This run uses the ASAP7 PDK with modified .lib files. The gates' delay, capacitance and power values were changed, so the results differ from those of the original ASAP7. The other PDK files (.lef, .gds, wire RC) are unchanged.

`src/rtl/flop_pkg.sv`:
```
// Shared types and field widths for the FP-adder post-normalization stage.
package flop_pkg;

    localparam int EXP_W = 8;
    localparam int MAN_W = 23;
    localparam logic [EXP_W-1:0] EXP_MAX = 8'hFF;

    typedef enum logic [1:0] {
        IDLE  = 2'd0,
        SHIFT = 2'd1,
        DONE  = 2'd2
    } state_t;

endpackage

```
`src/rtl/flop_norm.sv`:
```
// Normalizes a raw FP add/sub result: one right shift for carry-out, or
// iterative left shifts (one per cycle) until the hidden bit is set.
module flop_norm
    import flop_pkg::*;
(
    input  logic                 clk,
    input  logic                 rst,
    input  logic                 in_valid,
    output logic                 in_ready,
    input  logic                 in_sign,
    input  logic [EXP_W-1:0]     in_exp,
    input  logic [MAN_W+1:0]     in_mant,
    output logic                 out_valid,
    input  logic                 out_ready,
    output logic [31:0]          out_f,
    output logic                 out_zero,
    output logic                 out_ovf,
    output logic                 out_unf
);

    state_t             state;
    logic               sign_p0;
    logic [EXP_W:0]     exp_p0;
    logic [MAN_W+1:0]   mant_p0;
    logic [EXP_W:0]     exp_inc;
    logic [EXP_W:0]     exp_dec;

    // Saturated encodings for out-of-range exponents.
    function automatic logic [31:0] sat_inf(input logic s);
        return {s, EXP_MAX, {MAN_W{1'b0}}};
    endfunction

    function automatic logic [31:0] sat_flush(input logic s);
        return {s, 31'h0};
    endfunction

    // Nine-bit exponent so +1/-1 can never wrap unnoticed.
    assign exp_inc  = exp_p0 + 9'd1;
    assign exp_dec  = exp_p0 - 9'd1;
    assign in_ready = (state == IDLE) && !rst;

    always_ff @(posedge clk) begin
        if (rst) begin
            state     <= IDLE;
            out_valid <= 1'b0;
            out_f     <= '0;
            out_zero  <= 1'b0;
            out_ovf   <= 1'b0;
            out_unf   <= 1'b0;
        end else begin
            case (state)
                IDLE: begin
                    if (in_valid) begin
                        sign_p0 <= in_sign;
                        exp_p0  <= {1'b0, in_exp};
                        mant_p0 <= in_mant;
                        state   <= SHIFT;
                    end
                end
                // ---- iterative normalization, one step per cycle ----
                SHIFT: begin
                    if (mant_p0 == '0) begin
                        out_f     <= '0;
                        out_zero  <= 1'b1;
                        out_valid <= 1'b1;
                        state     <= DONE;
                    end else if (exp_p0 == {1'b0, EXP_MAX}) begin
                        out_f     <= sat_inf(sign_p0);
                        out_ovf   <= 1'b1;
                        out_valid <= 1'b1;
                        state     <= DONE;
                    end else if (mant_p0[MAN_W+1]) begin
                        if (exp_inc[EXP_W] || (exp_inc[EXP_W-1:0] == EXP_MAX)) begin
                            out_f   <= sat_inf(sign_p0);
                            out_ovf <= 1'b1;
                        end else begin
                            out_f <= {sign_p0, exp_inc[EXP_W-1:0], mant_p0[MAN_W:1]};
                        end
                        out_valid <= 1'b1;
                        state     <= DONE;
                    end else if (mant_p0[MAN_W]) begin
                        out_f     <= {sign_p0, exp_p0[EXP_W-1:0], mant_p0[MAN_W-1:0]};
                        out_valid <= 1'b1;
                        state     <= DONE;
                    end else if (exp_p0 <= 9'd1) begin
                        out_f     <= sat_flush(sign_p0);
                        out_unf   <= 1'b1;
                        out_valid <= 1'b1;
                        state     <= DONE;
                    end else begin
                        mant_p0 <= mant_p0 << 1;
                        exp_p0  <= exp_dec;
                    end
                end
                // ---- hold result until the consumer takes it ----
                DONE: begin
                    if (out_ready) begin
                        out_valid <= 1'b0;
                        out_zero  <= 1'b0;
                        out_ovf   <= 1'b0;
                        out_unf   <= 1'b0;
                        state     <= IDLE;
                    end
                end
                default: state <= IDLE;
            endcase
        end
    end

endmodule

```
`config.mk`:
```
export PLATFORM = asap7
export DESIGN_NAME = flop_norm
export DESIGN_NICKNAME = d
export VERILOG_FILES = /design/src/rtl/flop_pkg.sv /design/src/rtl/flop_norm.sv
export SDC_FILE = /design/constraint.sdc
export NUM_CORES = 1
export LEC_CHECK = 0
export BC_NLDM_LIB_FILES = /design/modified/asap7sc7p5t_AO_RVT_FF_nldm_211120.lib /design/modified/asap7sc7p5t_INVBUF_RVT_FF_nldm_220122.lib /design/modified/asap7sc7p5t_OA_RVT_FF_nldm_211120.lib /design/modified/asap7sc7p5t_SIMPLE_RVT_FF_nldm_211120.lib /design/modified/asap7sc7p5t_SEQ_RVT_FF_nldm_220123.lib
export BUFFER_PORTS_ARGS = -buffer_cell BUFx3_ASAP7_75t_R
export CAP_MARGIN = 20
export CELL_PAD_IN_SITES_DETAIL_PLACEMENT = 0
export CELL_PAD_IN_SITES_GLOBAL_PLACEMENT = 1
export CORE_MARGIN = 1
export CORE_UTILIZATION = 45
export CORNER = BC
export CTS_CLUSTER_SIZE = 12
export DETAILED_ROUTE_END_ITERATION = 10
export PLACE_DENSITY = 0.89
export SYNTH_ARGS = -nofsm -noshare
export SYNTH_HDL_FRONTEND = slang
export SYNTH_SLANG_ARGS = --single-unit
```
`constraint.sdc`:
```
# times in ps, capacitances in fF
create_clock -name clk -period 400 [get_ports clk]
set_input_delay 80 -clock clk [delete_from_list [all_inputs] [get_ports clk]]
set_output_delay 80 -clock clk [all_outputs]
set_load 5 [all_outputs]
```
`asap7_excerpts/config.mk`:
```
# Excerpt of asap7/config.mk
# The design's config.mk overrides what is set with ?=.
export DONT_USE_CELLS          = *x1p*_ASAP7* *xp*_ASAP7*
export DONT_USE_CELLS          += SDF* ICG*
export IO_PLACER_H             ?= M4
export IO_PLACER_V             ?= M5
export PLACE_DENSITY ?= 0.60
export MIN_ROUTING_LAYER       ?= M2
export MIN_CLK_ROUTING_LAYER   ?= M4
export MAX_ROUTING_LAYER       ?= M7
```
`asap7_excerpts/tech.lef`:
```
# Excerpt of asap7/lef/asap7_tech_1x_201209.lef
LAYER M1
  TYPE ROUTING ;
  DIRECTION VERTICAL ;
  PITCH 0.036 ;
  WIDTH 0.018 ;
END M1
LAYER M2
  TYPE ROUTING ;
  DIRECTION HORIZONTAL ;
  WIDTH 0.018 ;
  PITCH 0.045 0.036 ;
END M2
LAYER M3
  TYPE ROUTING ;
  DIRECTION VERTICAL ;
  PITCH 0.036 ;
  WIDTH 0.018 ;
END M3
LAYER M4
  TYPE ROUTING ;
  DIRECTION HORIZONTAL ;
  PITCH 0.048 ;
  WIDTH 0.024 ;
END M4
LAYER M5
  TYPE ROUTING ;
  DIRECTION VERTICAL ;
  PITCH 0.048 ;
  WIDTH 0.024 ;
END M5
LAYER M6
  TYPE ROUTING ;
  DIRECTION HORIZONTAL ;
  PITCH 0.064 ;
  WIDTH 0.032 ;
END M6
LAYER M7
  TYPE ROUTING ;
  DIRECTION VERTICAL ;
  PITCH 0.064 ;
  WIDTH 0.032 ;
  TYPE ROUTING ;
  DIRECTION VERTICAL ;
END M7
# Excerpt of asap7/lef/asap7sc7p5t_28_R_1x_220121a.lef
SITE asap7sc7p5t
  CLASS CORE ;
  SIZE 0.054 BY 0.270 ;
END asap7sc7p5t
```
`asap7_excerpts/setRC.tcl`:
```
# Excerpt of asap7/setRC.tcl
# Resistance in kohm and capacitance in fF, per um of wire. Final timing uses extracted values instead.
set_layer_rc -layer M2 -resistance 4.62311E-02 -capacitance 1.84542E-01
set_layer_rc -layer M3 -resistance 3.63251E-02 -capacitance 1.53955E-01
set_layer_rc -layer M4 -resistance 2.03083E-02 -capacitance 1.89434E-01
set_layer_rc -layer M5 -resistance 1.93005E-02 -capacitance 1.71593E-01
set_layer_rc -layer M6 -resistance 1.18619E-02 -capacitance 1.76146E-01
set_layer_rc -layer M7 -resistance 1.25311E-02 -capacitance 1.47030E-01
set_wire_rc -signal -resistance 3.23151E-02 -capacitance 1.73323E-01
set_wire_rc -clock -resistance 5.13971E-02 -capacitance 1.44549E-01
```
`asap7_excerpts/modified/cells.lib`:
```
/* Modified .lib (not the original ASAP7 values) */
/* Excerpt of the modified library that the flow read. It holds, for a selection of cell families,
   the type with the most instances after synthesis (run 1). It also covers part of the worst setup
   path after layout (run 1). Some of that path's arcs have their delay table, with only the index
   points near the path's slews and loads. Of an arc's conditions, only those that set its delay on
   the path are kept. Further tables are examples, with their first few index points only. All files
   have the units and conditions of the first. Other cells, attributes and tables are omitted. */
/* /design/modified/asap7sc7p5t_AO_RVT_FF_nldm_211120.lib (modified) */
library (asap7sc7p5t_AO_RVT_FF_nldm_211120) {
  delay_model : table_lookup;
  capacitive_load_unit (1,ff);
  leakage_power_unit : "1pW";
  time_unit : "1ps";
  voltage_unit : "1V";
  nom_voltage : 0.77;
  lu_table_template (delay_template_7x7_x1) {
    variable_1 : input_net_transition;
    variable_2 : total_output_net_capacitance;
  }
  power_lut_template (power_template_7x7_x1) {
    variable_1 : input_transition_time;
    variable_2 : total_output_net_capacitance;
  }
  cell (AO32x1_ASAP7_75t_R) {
    area : 0.11664;
    leakage_power () {
      value : 99.6906;
    }
    pin (Y) {
      direction : output;
      function : "(A1 * A2 * A3) + (B1 * B2)";
      internal_power () {
        related_pin : "B2";
        when : "(!A1 * !A2 * !A3 * B1)";
        rise_power (power_template_7x7_x1) {
          index_1 ("5, 10");
          index_2 ("0.72, 1.44");
          values ( \
            "0.122319, 0.126769", \
            "0.118839, 0.122977" \
          );
        }
      }
    }
    pin (A1) {
      direction : input;
      capacitance : 0.489221;
    }
    pin (A2) {
      direction : input;
      capacitance : 0.413369;
    }
    pin (A3) {
      direction : input;
      capacitance : 0.455354;
    }
    pin (B1) {
      direction : input;
      capacitance : 0.4276;
    }
    pin (B2) {
      direction : input;
      capacitance : 0.389918;
    }
  }
  cell (AOI21x1_ASAP7_75t_R) {
    area : 0.11664;
    pin (Y) {
      direction : output;
      function : "(!A1 * !B) + (!A2 * !B)";
      timing () {
        related_pin : "B";
        timing_sense : negative_unate;
        timing_type : combinational;
        when : "(A1 * !A2)";
        cell_rise (delay_template_7x7_x1) {
          index_1 ("40, 80");
          index_2 ("2.88, 5.76, 11.52, 23.04");
          values ( \
            "17.3222, 23.7517, 34.7522, 56.5965", \
            "22.435, 30.9422, 44.2807, 66.1096" \
          );
        }
      }
    }
    pin (A1) {
      direction : input;
      capacitance : 1.09102;
    }
    pin (A2) {
      direction : input;
      capacitance : 0.958998;
    }
    pin (B) {
      direction : input;
      capacitance : 1.09263;
    }
  }
}
/* /design/modified/asap7sc7p5t_INVBUF_RVT_FF_nldm_220122.lib (modified) */
library (asap7sc7p5t_INVBUF_RVT_FF_nldm_211120) {
  lu_table_template (delay_template_7x7_x1) {
    variable_1 : input_net_transition;
    variable_2 : total_output_net_capacitance;
  }
  cell (BUFx12f_ASAP7_75t_R) {
    area : 0.26244;
    pin (Y) {
      direction : output;
      function : "A";
      timing () {
        related_pin : "A";
        timing_sense : positive_unate;
        timing_type : combinational;
        cell_rise (delay_template_7x7_x1) {
          index_1 ("20, 40, 80");
          index_2 ("11.52, 23.04");
          values ( \
            "13.0647, 15.4517", \
            "15.6112, 18.0385", \
            "18.9386, 21.3998" \
          );
        }
      }
    }
    pin (A) {
      direction : input;
      capacitance : 2.0814;
    }
  }
  cell (BUFx2_ASAP7_75t_R) {
    area : 0.0729;
    leakage_power () {
      value : 136.556;
    }
    pin (Y) {
      direction : output;
      function : "A";
    }
    pin (A) {
      direction : input;
      capacitance : 0.461634;
    }
  }
  cell (BUFx3_ASAP7_75t_R) {
    area : 0.08748;
    pin (Y) {
      direction : output;
      function : "A";
      timing () {
        related_pin : "A";
        timing_sense : positive_unate;
        timing_type : combinational;
        cell_rise (delay_template_7x7_x1) {
          index_1 ("5, 10, 20");
          index_2 ("2.88, 5.76");
          values ( \
            "9.82032, 11.9647", \
            "10.9354, 13.0717", \
            "12.9463, 15.0919" \
          );
        }
      }
    }
    pin (A) {
      direction : input;
      capacitance : 0.55481;
    }
  }
  cell (INVx1_ASAP7_75t_R) {
    area : 0.04374;
    leakage_power () {
      value : 32.29;
    }
    pin (Y) {
      direction : output;
      function : "!A";
      timing () {
        related_pin : "A";
        timing_sense : negative_unate;
        timing_type : combinational;
        cell_fall (delay_template_7x7_x1) {
          index_1 ("5, 10");
          index_2 ("11.52, 23.04");
          values ( \
            "17.526, 33.1992", \
            "18.4409, 34.1117" \
          );
        }
      }
    }
    pin (A) {
      direction : input;
      capacitance : 0.55381;
    }
  }
}
/* /design/modified/asap7sc7p5t_OA_RVT_FF_nldm_211120.lib (modified) */
library (asap7sc7p5t_OA_RVT_FF_nldm_211120) {
  lu_table_template (delay_template_7x7_x1) {
    variable_1 : input_net_transition;
    variable_2 : total_output_net_capacitance;
  }
  power_lut_template (power_template_7x7_x1) {
    variable_1 : input_transition_time;
    variable_2 : total_output_net_capacitance;
  }
  cell (OA22x2_ASAP7_75t_R) {
    area : 0.1458;
    pin (Y) {
      direction : output;
      function : "(A1 * B1) + (A1 * B2) + (A2 * B1) + (A2 * B2)";
      timing () {
        related_pin : "A1";
        timing_sense : positive_unate;
        timing_type : combinational;
        when : "(!A2 * B1 * !B2)";
        cell_rise (delay_template_7x7_x1) {
          index_1 ("10, 20");
          index_2 ("1.44, 2.88");
          values ( \
            "15.5681, 17.7685", \
            "18.1956, 20.3689" \
          );
        }
      }
    }
    pin (A1) {
      direction : input;
      capacitance : 0.598598;
    }
    pin (A2) {
      direction : input;
      capacitance : 0.636599;
    }
    pin (B1) {
      direction : input;
      capacitance : 0.551939;
    }
    pin (B2) {
      direction : input;
      capacitance : 0.605842;
    }
  }
  cell (OAI22x1_ASAP7_75t_R) {
    area : 0.1458;
    leakage_power () {
      value : 201.731;
    }
    pin (Y) {
      direction : output;
      function : "(!A1 * !A2) + (!B1 * !B2)";
      internal_power () {
        related_pin : "B2";
        when : "(!A1 * A2 * !B1)";
        rise_power (power_template_7x7_x1) {
          index_1 ("5, 10");
          index_2 ("0.72, 1.44, 2.88");
          values ( \
            "0.483928, 0.485213, 0.488296", \
            "0.475636, 0.476032, 0.481449" \
          );
        }
      }
    }
    pin (A1) {
      direction : input;
      capacitance : 1.17369;
    }
    pin (A2) {
      direction : input;
      capacitance : 1.30849;
    }
    pin (B1) {
      direction : input;
      capacitance : 1.0823;
    }
    pin (B2) {
      direction : input;
      capacitance : 1.22427;
    }
  }
}
/* /design/modified/asap7sc7p5t_SIMPLE_RVT_FF_nldm_211120.lib (modified) */
library (asap7sc7p5t_SIMPLE_RVT_FF_nldm_250407) {
  lu_table_template (delay_template_7x7) {
    variable_1 : input_net_transition;
    variable_2 : total_output_net_capacitance;
  }
  cell (AND2x2_ASAP7_75t_R) {
    area : 0.08748;
    pin (Y) {
      direction : output;
      function : "(A * B)";
      timing () {
        related_pin : "B";
        timing_sense : positive_unate;
        timing_type : combinational;
        cell_fall (delay_template_7x7) {
          index_1 ("10, 20, 40, 80");
          index_2 ("5.76, 11.52, 23.04");
          values ( \
            "17.5274, 23.1778, 34.1029", \
            "20.1191, 25.7626, 36.6908", \
            "24.2079, 29.9149, 40.8451", \
            "30.0313, 35.809, 46.7959" \
          );
        }
      }
    }
    pin (A) {
      direction : input;
      capacitance : 0.41849;
    }
    pin (B) {
      direction : input;
      capacitance : 0.426988;
    }
  }
  cell (AND3x1_ASAP7_75t_R) {
    area : 0.08748;
    cell_leakage_power : 68.9961;
    leakage_power () {
      value : 68.9961;
    }
    pin (Y) {
      direction : output;
      function : "(A * B * C)";
    }
    pin (A) {
      direction : input;
      capacitance : 0.483458;
    }
    pin (B) {
      direction : input;
      capacitance : 0.453211;
    }
    pin (C) {
      direction : input;
      capacitance : 0.477609;
    }
  }
  cell (NAND2x1_ASAP7_75t_R) {
    area : 0.08748;
    cell_leakage_power : 82.5158;
    leakage_power () {
      value : 82.5158;
    }
    pin (Y) {
      direction : output;
      function : "(!A) + (!B)";
      timing () {
        related_pin : "A";
        timing_sense : negative_unate;
        timing_type : combinational;
        cell_rise (delay_template_7x7) {
          index_1 ("5, 10");
          index_2 ("0.72, 1.44");
          values ( \
            "4.26522, 5.36646", \
            "5.16669, 6.27451" \
          );
        }
      }
    }
    pin (A) {
      direction : input;
      capacitance : 0.809235;
    }
    pin (B) {
      direction : input;
      capacitance : 0.810412;
    }
  }
  cell (NOR2x1_ASAP7_75t_R) {
    area : 0.08748;
    cell_leakage_power : 53.6713;
    leakage_power () {
      value : 53.6713;
    }
    pin (Y) {
      direction : output;
      function : "(!A * !B)";
      timing () {
        related_pin : "A";
        timing_sense : negative_unate;
        timing_type : combinational;
        cell_rise (delay_template_7x7) {
          index_1 ("5, 10, 20");
          index_2 ("0.72, 1.44, 2.88");
          values ( \
            "4.46188, 5.70414, 8.13384", \
            "5.26333, 6.54524, 8.9871", \
            "6.29585, 7.82425, 10.5375" \
          );
        }
      }
    }
    pin (A) {
      direction : input;
      capacitance : 0.958707;
    }
    pin (B) {
      direction : input;
      capacitance : 0.971687;
    }
  }
  cell (OR3x1_ASAP7_75t_R) {
    area : 0.08748;
    cell_leakage_power : 114.307;
    leakage_power () {
      value : 114.307;
    }
    pin (Y) {
      direction : output;
      function : "(A) + (B) + (C)";
      timing () {
        related_pin : "A";
        timing_sense : positive_unate;
        timing_type : combinational;
        cell_rise (delay_template_7x7) {
          index_1 ("5, 10");
          index_2 ("0.72, 1.44");
          values ( \
            "6.29088, 7.60164", \
            "7.17709, 8.4895" \
          );
        }
      }
    }
    pin (A) {
      direction : input;
      capacitance : 0.555641;
    }
    pin (B) {
      direction : input;
      capacitance : 0.521209;
    }
    pin (C) {
      direction : input;
      capacitance : 0.549328;
    }
  }
  cell (XNOR2x2_ASAP7_75t_R) {
    area : 0.16038;
    cell_leakage_power : 282.488;
    leakage_power () {
      value : 282.488;
    }
    pin (Y) {
      direction : output;
      function : "(A * B) + (!A * !B)";
      timing () {
        related_pin : "A";
        timing_sense : non_unate;
        timing_type : combinational;
        cell_rise (delay_template_7x7) {
          index_1 ("5, 10");
          index_2 ("1.44, 2.88");
          values ( \
            "12.0265, 13.3416", \
            "12.6966, 14.0148" \
          );
        }
      }
    }
    pin (A) {
      direction : input;
      capacitance : 0.930726;
    }
    pin (B) {
      direction : input;
      capacitance : 0.872332;
    }
  }
}
/* /design/modified/asap7sc7p5t_SEQ_RVT_FF_nldm_220123.lib (modified) */
library (asap7sc7p5t_SEQ_RVT_FF_nldm_220123) {
  lu_table_template (delay_template_7x7) {
    variable_1 : input_net_transition;
    variable_2 : total_output_net_capacitance;
  }
  power_lut_template (passive_power_template_7x1) {
    variable_1 : input_transition_time;
  }
  cell (DFFHQNx1_ASAP7_75t_R) {
    area : 0.2916;
    leakage_power () {
      value : 242.624;
    }
    pin (QN) {
      direction : output;
      function : "IQN";
      timing () {
        related_pin : "CLK";
        timing_sense : non_unate;
        timing_type : rising_edge;
        cell_rise (delay_template_7x7) {
          index_1 ("5, 10, 20");
          index_2 ("0.72, 1.44");
          values ( \
            "19.2403, 21.1391", \
            "20.1368, 22.013", \
            "21.5983, 23.4982" \
          );
        }
      }
    }
    pin (CLK) {
      direction : input;
      capacitance : 0.349747;
      internal_power () {
        when : "(!D * !QN)";
        fall_power (passive_power_template_7x1) {
          index_1 ("5, 10");
          values ( \
            "0.605849, 0.600958" \
          );
        }
      }
    }
    pin (D) {
      direction : input;
      capacitance : 0.416305;
    }
    ff (IQN,IQNN) {
      clocked_on : "CLK";
      next_state : "!D";
    }
  }
}
```
# results with the modified .lib
Word level (Yosys, flattened, before mapping)
Index checks and enable logic that the tools add are counted.
Word-level totals
  bits in registers: 73
  input port bits: 38
  output and inout bits: 37
  logic and storage cells: 96
Operators by class
  add/subtract/negate cells: 2
  $lt $le $gt $ge: 1
  eq/ne operators: 16
  mux-type cells: 47
  bitwise logic cells: 1
  reductions and logical operators: 18
Operator list (number)
  $mux 32: 5
  $mux 25: 4
  $mux 9: 6
  $pmux 25 s2: 1
  $mux 24: 2
  $mux 31: 1
  $logic_not 25->1: 1
  $ne 2x2->1 const B: 9
  $pmux 9 s2: 1
  $mux 1: 15
  $mux 2: 7
  $reduce_and 3->1: 4
  $reduce_and 5->1: 2
  $add 9x1->9 const B: 1
  $eq 9x8->1 const B: 1
  $le 9x1->1 const B: 1
  $sub 9x1->9 const B: 1
  $eq 8x8->1 const B: 1
  $pmux 1 s2: 4
  $reduce_and 8->1: 1
  $reduce_and 7->1: 1
  $ne 3x3->1 const B: 2
  $ne 6x6->1 const B: 1
  $pmux 2 s3: 1
  11 further kinds: 12

Depth between registers and ports, before layout
Gate-level depths: netlist (run 1).
  depth after elaboration: 8
  gate-level depth with buffers: 9
  gate-level depth less buffers: 6

Least setup slack after synthesis (run 1)
Ideal clock, no wire load.
  path kind: input to output
  start: input rst
  end: output in_ready
  arrival: 136.8 ps
  data required time: 320.0 ps
  slack: 183.2 ps
  stages on the path: 4
  buffers on the path: 2
  cells stage by stage: INVx1 > BUFx2 > BUFx2 > AND3x1
On the way
  cells in the longest elaborated chain, start to end: 2
Ends and longest elaborated chain
  start, declared: line flop_norm.sv:7  | input logic rst,
  $logic_not 1->1: line flop_norm.sv:40  | assign in_ready = (state == IDLE) && !rst;
  $logic_and 1x1->1: line flop_norm.sv:40
  end, declared: line flop_norm.sv:9  | output logic in_ready,
No other way between the ends.

Worst setup path in the final report (run 1)
  start: input rst
  end: register exp_p0[6]
On the way
  cells in the longest elaborated chain, start to end: 2
Ends and longest elaborated chain
  $not 1->1 (no line)
  $reduce_and 8->1 (no line)
  end signal, assigned: line flop_norm.sv:55  | exp_p0 <= {1'b0, in_exp};
  end signal, assigned: line flop_norm.sv:92  | exp_p0 <= exp_dec;
  end, declared: line flop_norm.sv:23  | logic [EXP_W:0] exp_p0;
No other way between the ends.
A chain may end at the register's enable or synchronous reset.

Cells and area after synthesis (run 1), for the excerpt's cell types
Instances and area
  DFFHQNx1: number 73, total area 21.287 µm²
  INVx1: number 72, total area 3.149 µm²
  AO32x1: number 32, total area 3.732 µm²
  OAI22x1: number 31, total area 4.520 µm²
  BUFx2: number 30, total area 2.187 µm²
  NAND2x1: number 17, total area 1.487 µm²
  OR3x1: number 15, total area 1.312 µm²
  AND3x1: number 14, total area 1.225 µm²
  NOR2x1: number 7, total area 0.612 µm²
  BUFx3: number 5, total area 0.437 µm²
  OA22x2: number 4, total area 0.583 µm²
  AOI21x1: number 4, total area 0.467 µm²
  AND2x2: number 2, total area 0.175 µm²
  XNOR2x2: number 1, total area 0.160 µm²
  other types (21): number 106, total area 12.947 µm²
  all cells: number 413, total area 54.281 µm²

Worst setup path after layout (run 1), arc by arc
Loads are pin plus wire capacitance. Wire resistance can move a delay away from a plain table lookup.
Start of the path
  path kind: input to register
  arrival at the input port: 80.0 ps
Arc by arc
  BUFx3: arc A->Y, transitions rise->rise, input wire delay 0.0 ps, slew at the input 0.1 ps, output load 3.73 fF, cell delay 9.1 ps, output arrival 89.1 ps
  INVx1: arc A->Y, transitions rise->fall, input wire delay 0.7 ps, slew at the input 8.6 ps, output load 18.89 fF, cell delay 25.9 ps, output arrival 115.7 ps
  OA211x2: arc B->Y, transitions fall->fall, input wire delay 1.0 ps, slew at the input 61.4 ps, output load 13.52 fF, cell delay 51.6 ps, output arrival 168.3 ps
  AND2x2: arc B->Y, transitions fall->fall, input wire delay 1.1 ps, slew at the input 37.7 ps, output load 17.10 fF, cell delay 31.8 ps, output arrival 201.2 ps
  AOI21x1: arc B->Y, transitions fall->rise, input wire delay 6.4 ps, slew at the input 45.6 ps, output load 6.83 fF, cell delay 26.6 ps, output arrival 234.2 ps
  BUFx12f: arc A->Y, transitions rise->rise, input wire delay 0.6 ps, slew at the input 44.9 ps, output load 16.08 fF, cell delay 15.4 ps, output arrival 250.2 ps
  OA22x2: arc A1->Y, transitions rise->rise, input wire delay 4.0 ps, slew at the input 16.7 ps, output load 0.47 fF, cell delay 15.9 ps, output arrival 270.1 ps
At the end point
  arrival: 270.1 ps
  data required time: 426.6 ps
  slack: 156.5 ps

# results with the modified .lib
==> metrics.yaml, run 1 <==
global_route:
  grt-ovfl-total: 0
  grt_pass1_wl_mm: 1.859
  grt_max_degree: 30
  grt_pass1_vias: 3903
  grt_usage: 0.08570
floorplan:
  die_x_um: 12.98
  start_util: 0.4608
  num_rows: 40
  core_area_um2: 117.8
  fp.dieArea_um2: 168.5
  io_pins: 75
  die_y_um: 12.98
setup_path:
  cp.required_ps: 427
  worstSetupPathType: "in2reg"
  cp_max_fo: 29
  crit_chain: "BUFx3 > INVx1 > OA211x2 > AND2x2 > AOI21x1 > BUFx12f > OA22x2"
  endpoint_kind: "flip-flop"
  crit_slowest_cell: "OA211x2"
  critPathBufInv: 3
  crit_family: "compound AO/OA/AOI/OAI gates"
  start_kind: "primary input"
  cpPeakStageDelay_ps: 52
  cp.arrival_ps: 270
clock_network:
  root_buffer: "BUFx4"
  clock_latency_ps: 32
  post_cts_resized: 0
  clk_pin_slew_ps: 11
  htree_levels: 3
  clock-sinks: 73
  cts_setup_buffers: 0
  postCtsHoldBufs: 0
  cts_tree: "built"
  cts_made_buffers: 9
  cts_buffer_depth: 2
placed_design:
  dpl_worst_slack_ps: 130.0
  dp_hpwl_um: 852.4
  finalWeightedCongestion: 0.5491
  place_area_um2: 60.29
  place.port_buffers: 74
  placedCellCount: 530
power:
  powerDensity_mw_per_mm2: 21340
  p_total_mw: 1.319
  p_leak_nw: 51.56
  peakVddDrop_v: 0.007541
flow_run:
  maxCapViolCount: 0
logic_synthesis:
  synth_nets: 451
  avgSynthCellArea_um2: 0.1314
  syn-instance-count: 413
  syn_area_um2: 54.28
  synth_ff_type: "DFFHQNx1"
  ys_async_sr_fraction: 0
  ys_warn_count: 1
  synth-seq-cells: 73
  synth_cell_type_count: 35
  ys_seq_area_frac: 0.3922
layout:
  drive_above_1_share: 0.3133
  layout.cells.non_filler: 546
  nFillCells: 635
  final_common_cell: "BUFx3"
  finalNetCount: 499
  register_area_um2: 21.29
  final_area_um2: 61.82
  layout_common_cells: "BUFx3, DFFHQNx1, INVx1"
  syn_to_final_growth_pct: 13.89
  n_antenna_cell: 0
  fin_util: 0.5248
  multi_input_area_um2: 26.73
sta:
  max_slew.worst_pin.slew_ps: 140.4
  setup_viol: 0
  rsz0062_at_grt: "no"
  slew_headroom: 0.5613
  final_max_slew_viol_count: 0
  fin_ws_ps: 156.5
  tns_ps: 0
  holdWs_ps: 20.49
  period_share: 0.6089
  finalHoldViolCount: 0
  max_freq_mhz: 4106
  skew_ps: 2.361
  min_period_ps: 243.5
drt:
  ant_nets: 0
  avgRoutedWirePerCell_um: 2.176
  drtIter0Drc: 133
  drt_pass1_iterations: 4
  vias: 4269
  route.detailed.drc: 0
  viasPerCell: 7.819
  routed_wl_mm: 1.188
min_path:
  worstHoldPathType: "reg2reg"
status:
  status: "complete, no violations"
==> area by class of cell <==
class / instances / share of cell area
multi-input cells: 229 / 0.4323
flip-flops and latches: 73 / 0.3443
repair buffers: 75 / 0.1090
inverters: 73 / 0.05189
well taps: 80 / 0.03774
clock buffers: 11 / 0.01840
clock inverters: 5 / 0.006368
==> per-layer routing <==
| metal | vias up | track usage | wire length [µm] |
|---|---|---|---|
| M7 | - | 0 | 0 |
| M6 | 0 | 0 | 0 |
| M1 | 1630 | - | - |
| M2 | 2291 | 0.1945 | 444 |
| M5 | 0 | 0.02991 | 52 |
| M4 | 56 | 0.02608 | 109 |
| M3 | 292 | 0.1692 | 582 |
==> flip-flops by register name (all words and copies together), names as in the netlist <==
| name | flops |
|---|---|
| mant_p0 | 25 |
| out_f | 32 |
| out_ovf | 1 |
| sign_p0 | 1 |
| out_unf | 1 |
| out_valid | 1 |
| out_zero | 1 |
| state | 2 |
| exp_p0 | 9 |
==> final timing paths <==
path | end | cells past startpoint | slack [ps] | start
max reg2reg | mant_p0[3] | 5 | 179 | mant_p0[24]
min reg2reg | out_unf | 1 | 20 | out_unf
min | out_unf | 1 | 20 | out_unf
max | exp_p0[6] | 7 | 156 | rst
==> power breakdown <==
part           internal, mW  switching (mW)  total, mW
sequential            0.377           0.132      0.509
combinational         0.311           0.336      0.647
clock                0.0831          0.0803      0.163
==> cells in the mapped netlist (3+ instances only) <==
cell      number  area (µm²)
OAI21x1        5      0.5832
OA21x2        14       1.429
AND4x1        11       1.123
BUFx6f         3      0.4374
OAI22x1       31       4.520
INVx1         72       3.149
OA211x2       12       1.400
AO21x1        20       1.750
NAND2x1       17       1.487
AND5x1         6      0.6998
AOI21x1        4      0.4666
AND3x1        14       1.225
AO32x1        32       3.732
OR3x1         15       1.312
OA22x2         4      0.5832
BUFx3          5      0.4374
NOR2x1         7      0.6124
AO222x2       17       2.974
BUFx2         30       2.187
OR4x1          3      0.3062
DFFHQNx1      73       21.29
==> logic make-up after synthesis <==
group,count (synthesis),synth area share
compound gates,145,0.3395
buf+inv,111,0.1155
simple gates,83,0.1499
flops,73,0.3922
xor+xnor,1,0.002955
==> worst register-to-register path: stages, from the launching register on <==
cell and delay, ps:
DFFHQNx1 39, AND2x4 19, AND4x2 27, AOI221x1 53, AND3x1 47, AO222x2 36
Note: power is estimated with default switching activity, not from simulation.
==> inputs of run 2 (changes only) <==
- clock period: 400 -> 250 ps (I/O delays scaled with it)
# results with the modified .lib
==> run 2 against run 1 <==
Net effect: die area unchanged; power up 62%; cell count up 0.37%; critical path type is now reg2reg; critical endpoint is now mant_p0[3]; highest routed layer unchanged.
==> metrics.yaml, run 2 (synthesis results as in run 1) <==
floorplan:
  start_util: 0.4608
  num_rows: 40
  io_pins: 75
  die_y_um: 12.98
  core_area_um2: 117.8
  die_x_um: 12.98
  fp.dieArea_um2: 168.5
clock_network:
  cts_made_buffers: 9
  cts_buffer_depth: 2
  cts_setup_buffers: 0
  clock-sinks: 73
  htree_levels: 3
  cts_tree: "built"
  clk_pin_slew_ps: 10
  post_cts_resized: 0
  root_buffer: "BUFx4"
  clock_latency_ps: 32
  postCtsHoldBufs: 0
sta:
  final_max_slew_viol_count: 0
  rsz0062_at_grt: "no"
  slew_headroom: 0.6011
  setup_viol: 0
  max_slew.worst_pin.slew_ps: 127.7
  min_period_ps: 188.8
  holdWs_ps: 20.74
  tns_ps: 0
  max_freq_mhz: 5298
  period_share: 0.7551
  skew_ps: 1.931
  finalHoldViolCount: 0
drt:
  top_layer: "M5"
  viasPerCell: 7.814
  vias: 4282
  route.detailed.drc: 0
  drt_pass1_iterations: 4
  m3_length_um: 560
  avgRoutedWirePerCell_um: 2.135
  drtIter0Drc: 118
  routed_wl_mm: 1.170
  ant_nets: 0
  wl_m2_um: 433
  routed-wl-m4_um: 127
layout:
  nFillCells: 636
  finalNetCount: 502
  largest_reg_flops: 32
  top_regs: "out_f x32, mant_p0 x25, exp_p0 x9"
  syn_to_final_growth_pct: 14.45
  drive_above_1_share: 0.3162
  final_area_um2: 62.13
  n_antenna_cell: 0
  register_area_um2: 21.29
  final_common_cell: "BUFx3"
  layout_common_cells: "BUFx3, DFFHQNx1, INVx1"
  multi_input_area_um2: 26.73
  regMostFlops: "out_f"
setup_path:
  worstSetupPathType: "reg2reg"
  cp_max_fo: 18
  start_kind: "flip-flop"
  reg2regPathDepth: 5
  cp.required_ps: 279
  cp.arrival_ps: 218
  endpoint_kind: "flip-flop"
global_route:
  grt_max_degree: 30
  grt_pass1_vias: 3895
  grt_pass1_wl_mm: 1.892
  grt_usage: 0.08651
  grt-ovfl-total: 0
placed_design:
  dp_hpwl_um: 843.6
  place_area_um2: 60.52
  place.port_buffers: 74
  finalWeightedCongestion: 0.5488
power:
  powerDensity_mw_per_mm2: 34430
  p_leak_nw: 52.15
  peakVddDrop_v: 0.01134
min_path:
  min_path_cells: 1
  worstHoldPathType: "reg2reg"
status:
  status: "complete, no violations"
flow_run:
  maxCapViolCount: 0
-- run 2: changes by cell type in the layout (fill, tap and decap cells not counted) --
| cell | delta |
|---|---|
| BUFx8 | +1 |
| BUFx3 | +3 |
| BUFx12f | -1 |
| INVx4 | -2 |
| BUFx2 | +1 |
| BUFx12 | +1 |
| INVx3 | -2 |
| BUFx6f | +1 |
-- run 2: per-stage QoR --
step	power, mW	utilization	instances	worst slack, ps
finish	2.139	0.5274	548	61.23
global route	2.215	0.5274	548	56.26
CTS	2.137	0.5274	548	67.18
detailed placement	1.860	0.5137	533	42.90
global placement	1.836	0.5118	532	30.00
floorplan	1.719	-	413	93.20
-- run 2: worst paths after layout --
check | startpoint | end | slack, ps
worst max-delay path | mant_p0[24] | mant_p0[3] | 61
worst min-delay path | out_f[28] | out_f[28] | 21
worst max register to register | mant_p0[24] | mant_p0[3] | 61
worst min register to register | out_f[28] | out_f[28] | 21
-- run 2: metal layers --
metal,vias to the layer above,global-route usage
M7,-,0
M6,0,0
M5,0,0.03238
M4,64,0.02584
M3,300,0.1659
M2,2283,0.2006
M1,1635,-
-- run 2: area by class of cell --
class                      instances  share of cell area
clock buffer                      14             0.02464
clock inverter                     1            0.001173
inverter                          73             0.05163
multi-input combinational        229              0.4302
sequential                        73              0.3426
tap                               80             0.03755
timing repair buffer              78              0.1122
-- run 2: critical path: stages (launching register included) --
cell	delay (ps)
DFFHQNx1	39
AND2x4	19
AND4x2	26
AOI221x1	25
AND3x1	38
AO222x2	31
-- run 2: power by group --
group          switching (mW)  internal (mW)  leakage, nW
logic                   0.538          0.502         31.4
registers               0.211          0.604         18.8
clock network           0.115          0.169         1.91
==> inputs of run 3 (changes only) <==
- ABC_AREA: default -> 1
- CORE_UTILIZATION: 45 -> 41
- PLACE_DENSITY: 0.89 -> 0.85
- clock period: 250 -> 169 ps (I/O delays scaled with it)
# results with the modified .lib
==> run 3 against run 2 <==
Net effect: wire length is 21% higher; register-to-register slack worse by 36 ps; first-iteration DRC count fell by 10%; synthesized area grew 44%; global-route usage fell by 1.4 points; non-clock buffer count rose by 10; largest cell class unchanged.
==> metrics.yaml, run 3 <==
setup_path:
  worstSetupPathType: "reg2reg"
  crit_chain: "NOR2x2 > NAND3x2 > NOR2x2 > NAND3x2 > AOI21x1 > INVx1 > NAND2x2 > BUFx3 > AO21x1"
  crit_family: "simple AND/OR/NAND/NOR gates"
  crit_slowest_cell: "DFFHQNx1"
  endpoint_kind: "flip-flop"
  critPathBufInv: 2
  cp.arrival_ps: 172
  start_kind: "flip-flop"
  cp_max_fo: 18
  cp.required_ps: 198
  cpPeakStageDelay_ps: 34
drt:
  wl_m2_um: 571
  drtIter0Drc: 106
  avgRoutedWirePerCell_um: 1.665
  routed-wl-m4_um: 107
  m3_length_um: 670
  viasPerCell: 6.115
  ant_nets: 0
  vias: 5210
  drt_pass1_iterations: 3
  routed_wl_mm: 1.419
  route.detailed.drc: 0
status:
  status: "complete, no violations"
power:
  p_leak_nw: 72.89
  peakVddDrop_v: 0.008842
  powerDensity_mw_per_mm2: 41630
global_route:
  grt_max_degree: 37
  grt_usage: 0.07238
  grt-ovfl-total: 0
  grt_pass1_wl_mm: 2.342
  grt_pass1_vias: 5118
layout:
  drive_above_1_share: 0.2035
  multi_input_area_um2: 48.57
  final_common_cell: "NAND2x1"
  layout_common_cells: "NAND2x1, INVx1, BUFx3"
  syn_to_final_growth_pct: 10.60
  top_regs: "out_f x32, mant_p0 x25, exp_p0 x9"
  register_area_um2: 21.29
  layout.cells.non_filler: 852
  regMostFlops: "out_f"
  finalNetCount: 788
  fin_util: 0.4656
  nFillCells: 1001
  n_antenna_cell: 0
  largest_reg_flops: 32
logic_synthesis:
  avgSynthCellArea_um2: 0.1136
  synth_common_cells: "NAND2x1, INVx1, DFFHQNx1"
  ys_seq_area_frac: 0.2720
  yosys.area.top_type_share: 0.2720
  synth_ff_type: "DFFHQNx1"
  synth-seq-cells: 73
  synth_largest_area_cell: "DFFHQNx1"
  syn-instance-count: 689
  yosysMostFrequentCell: "NAND2x1"
  synth_cell_type_count: 30
  syn_area_um2: 78.27
  synth_nets: 727
  ys_warn_count: 1
  ys_async_sr_fraction: 0
  synthTopCellsByArea: "DFFHQNx1, NAND2x1, AOI21x1"
flow_run:
  maxCapViolCount: 0
clock_network:
  postCtsHoldBufs: 0
  cts_setup_buffers: 0
  clock-sinks: 73
  cts_tree: "built"
  root_buffer: "BUFx4"
  post_cts_resized: 0
  cts_buffer_depth: 2
  clock_latency_ps: 33
  clk_pin_slew_ps: 10
  htree_levels: 3
  cts_made_buffers: 9
sta:
  max_freq_mhz: 6966
  rsz0062_at_grt: "no"
  max_slew.worst_pin.slew_ps: 97.22
  min_period_ps: 143.6
  final_max_slew_viol_count: 0
  setup_viol: 0
  period_share: 0.8495
  slew_headroom: 0.6962
  tns_ps: 0
  finalHoldViolCount: 0
  skew_ps: 2.133
floorplan:
  num_rows: 50
  fp.dieArea_um2: 250.1
  io_pins: 75
  die_x_um: 15.82
  core_area_um2: 185.9
  die_y_um: 15.82
  start_util: 0.4210
min_path:
  worstHoldPathType: "in2reg"
placed_design:
  dp_hpwl_mm: 1.152
  placedCellCount: 839
  finalWeightedCongestion: 0.5246
  place.port_buffers: 74
run 3: cell count changes in the layout (fill, tap and decap cells not counted), moves of 28 or more:
cell | before | now
OAI21x1 | 5 | 36
INVx1 | 72 | 104
OAI22x1 | 31 | 0
AO32x1 | 32 | 0
AOI21x1 | 4 | 69
AND2x2 | 2 | 30
NOR2x1 | 7 | 46
NAND2x1 | 17 | 213
NAND3x1 | 1 | 34
run 3: cell type report:
type / count / share of cell area
inverter: 105 / 0.05323
clock inverter: 3 / 0.002527
timing repair buffer: 88 / 0.09095
tap: 100 / 0.03369
sequential: 73 / 0.2459
clock buffer: 10 / 0.01263
multi-input combinational: 473 / 0.5611
run 3: power breakdown:
| group | switching (mW) | internal, mW |
|---|---|---|
| sequential | 0.214 | 0.879 |
| clock | 0.174 | 0.189 |
| combinational | 1.30 | 0.853 |
run 3: worst paths after layout:
check                                  from          end  slack, ps  cells after the start
worst max register to register    exp_p0[0]   mant_p0[0]         25                      9
worst min register to register    out_valid    out_valid         21                      1
worst max-delay path              exp_p0[0]   mant_p0[0]         25                      9
worst min-delay path            in_mant[23]  mant_p0[23]         11                      3
run 3: worst reg2reg max path: stages, from the launching register on:
cell      delay [ps]
DFFHQNx1          34
NOR2x2            13
NAND3x2            8
NOR2x2             7
NAND3x2           12
AOI21x1           11
INVx1              6
NAND2x2            7
BUFx3             20
AO21x1            22
run 3: kinds of logic after synthesis:
family                    synth area share
and+or+nand+nor                     0.4357
buffers and inverters               0.1075
AOI/OAI and AO/OA                   0.1766
DFF                                 0.2720
xor gates and xnor gates          0.008197
run 3: through the flow:
| step | total power, mW | worst slack, ps | hold slack (ps) | cell area, µm² |
|---|---|---|---|---|
| 2_1_floorplan | 3.050 | 54.72 | 19.46 | 78.27 |
| 3_3_place_gp | 3.245 | 32.53 | 20.42 | 85.25 |
| 3_5_place_dp | 3.268 | 29.03 | 20.37 | 85.25 |
| 4_1_cts | 3.630 | 29.41 | 9.585 | 86.56 |
| 5_1_grt | 3.765 | 16.89 | 9.996 | 86.56 |
| 6_report | 3.604 | 25.44 | 11.44 | 86.56 |
run 3: metal layers:
metal,up-vias,share of wire,track usage
M2,2720,0.40,0.1612
M6,0,0,0
M3,200,0.47,0.1420
M7,-,0,0
M4,69,0.075,0.02306
M5,0,0.049,0.02693
M1,2221,-,-
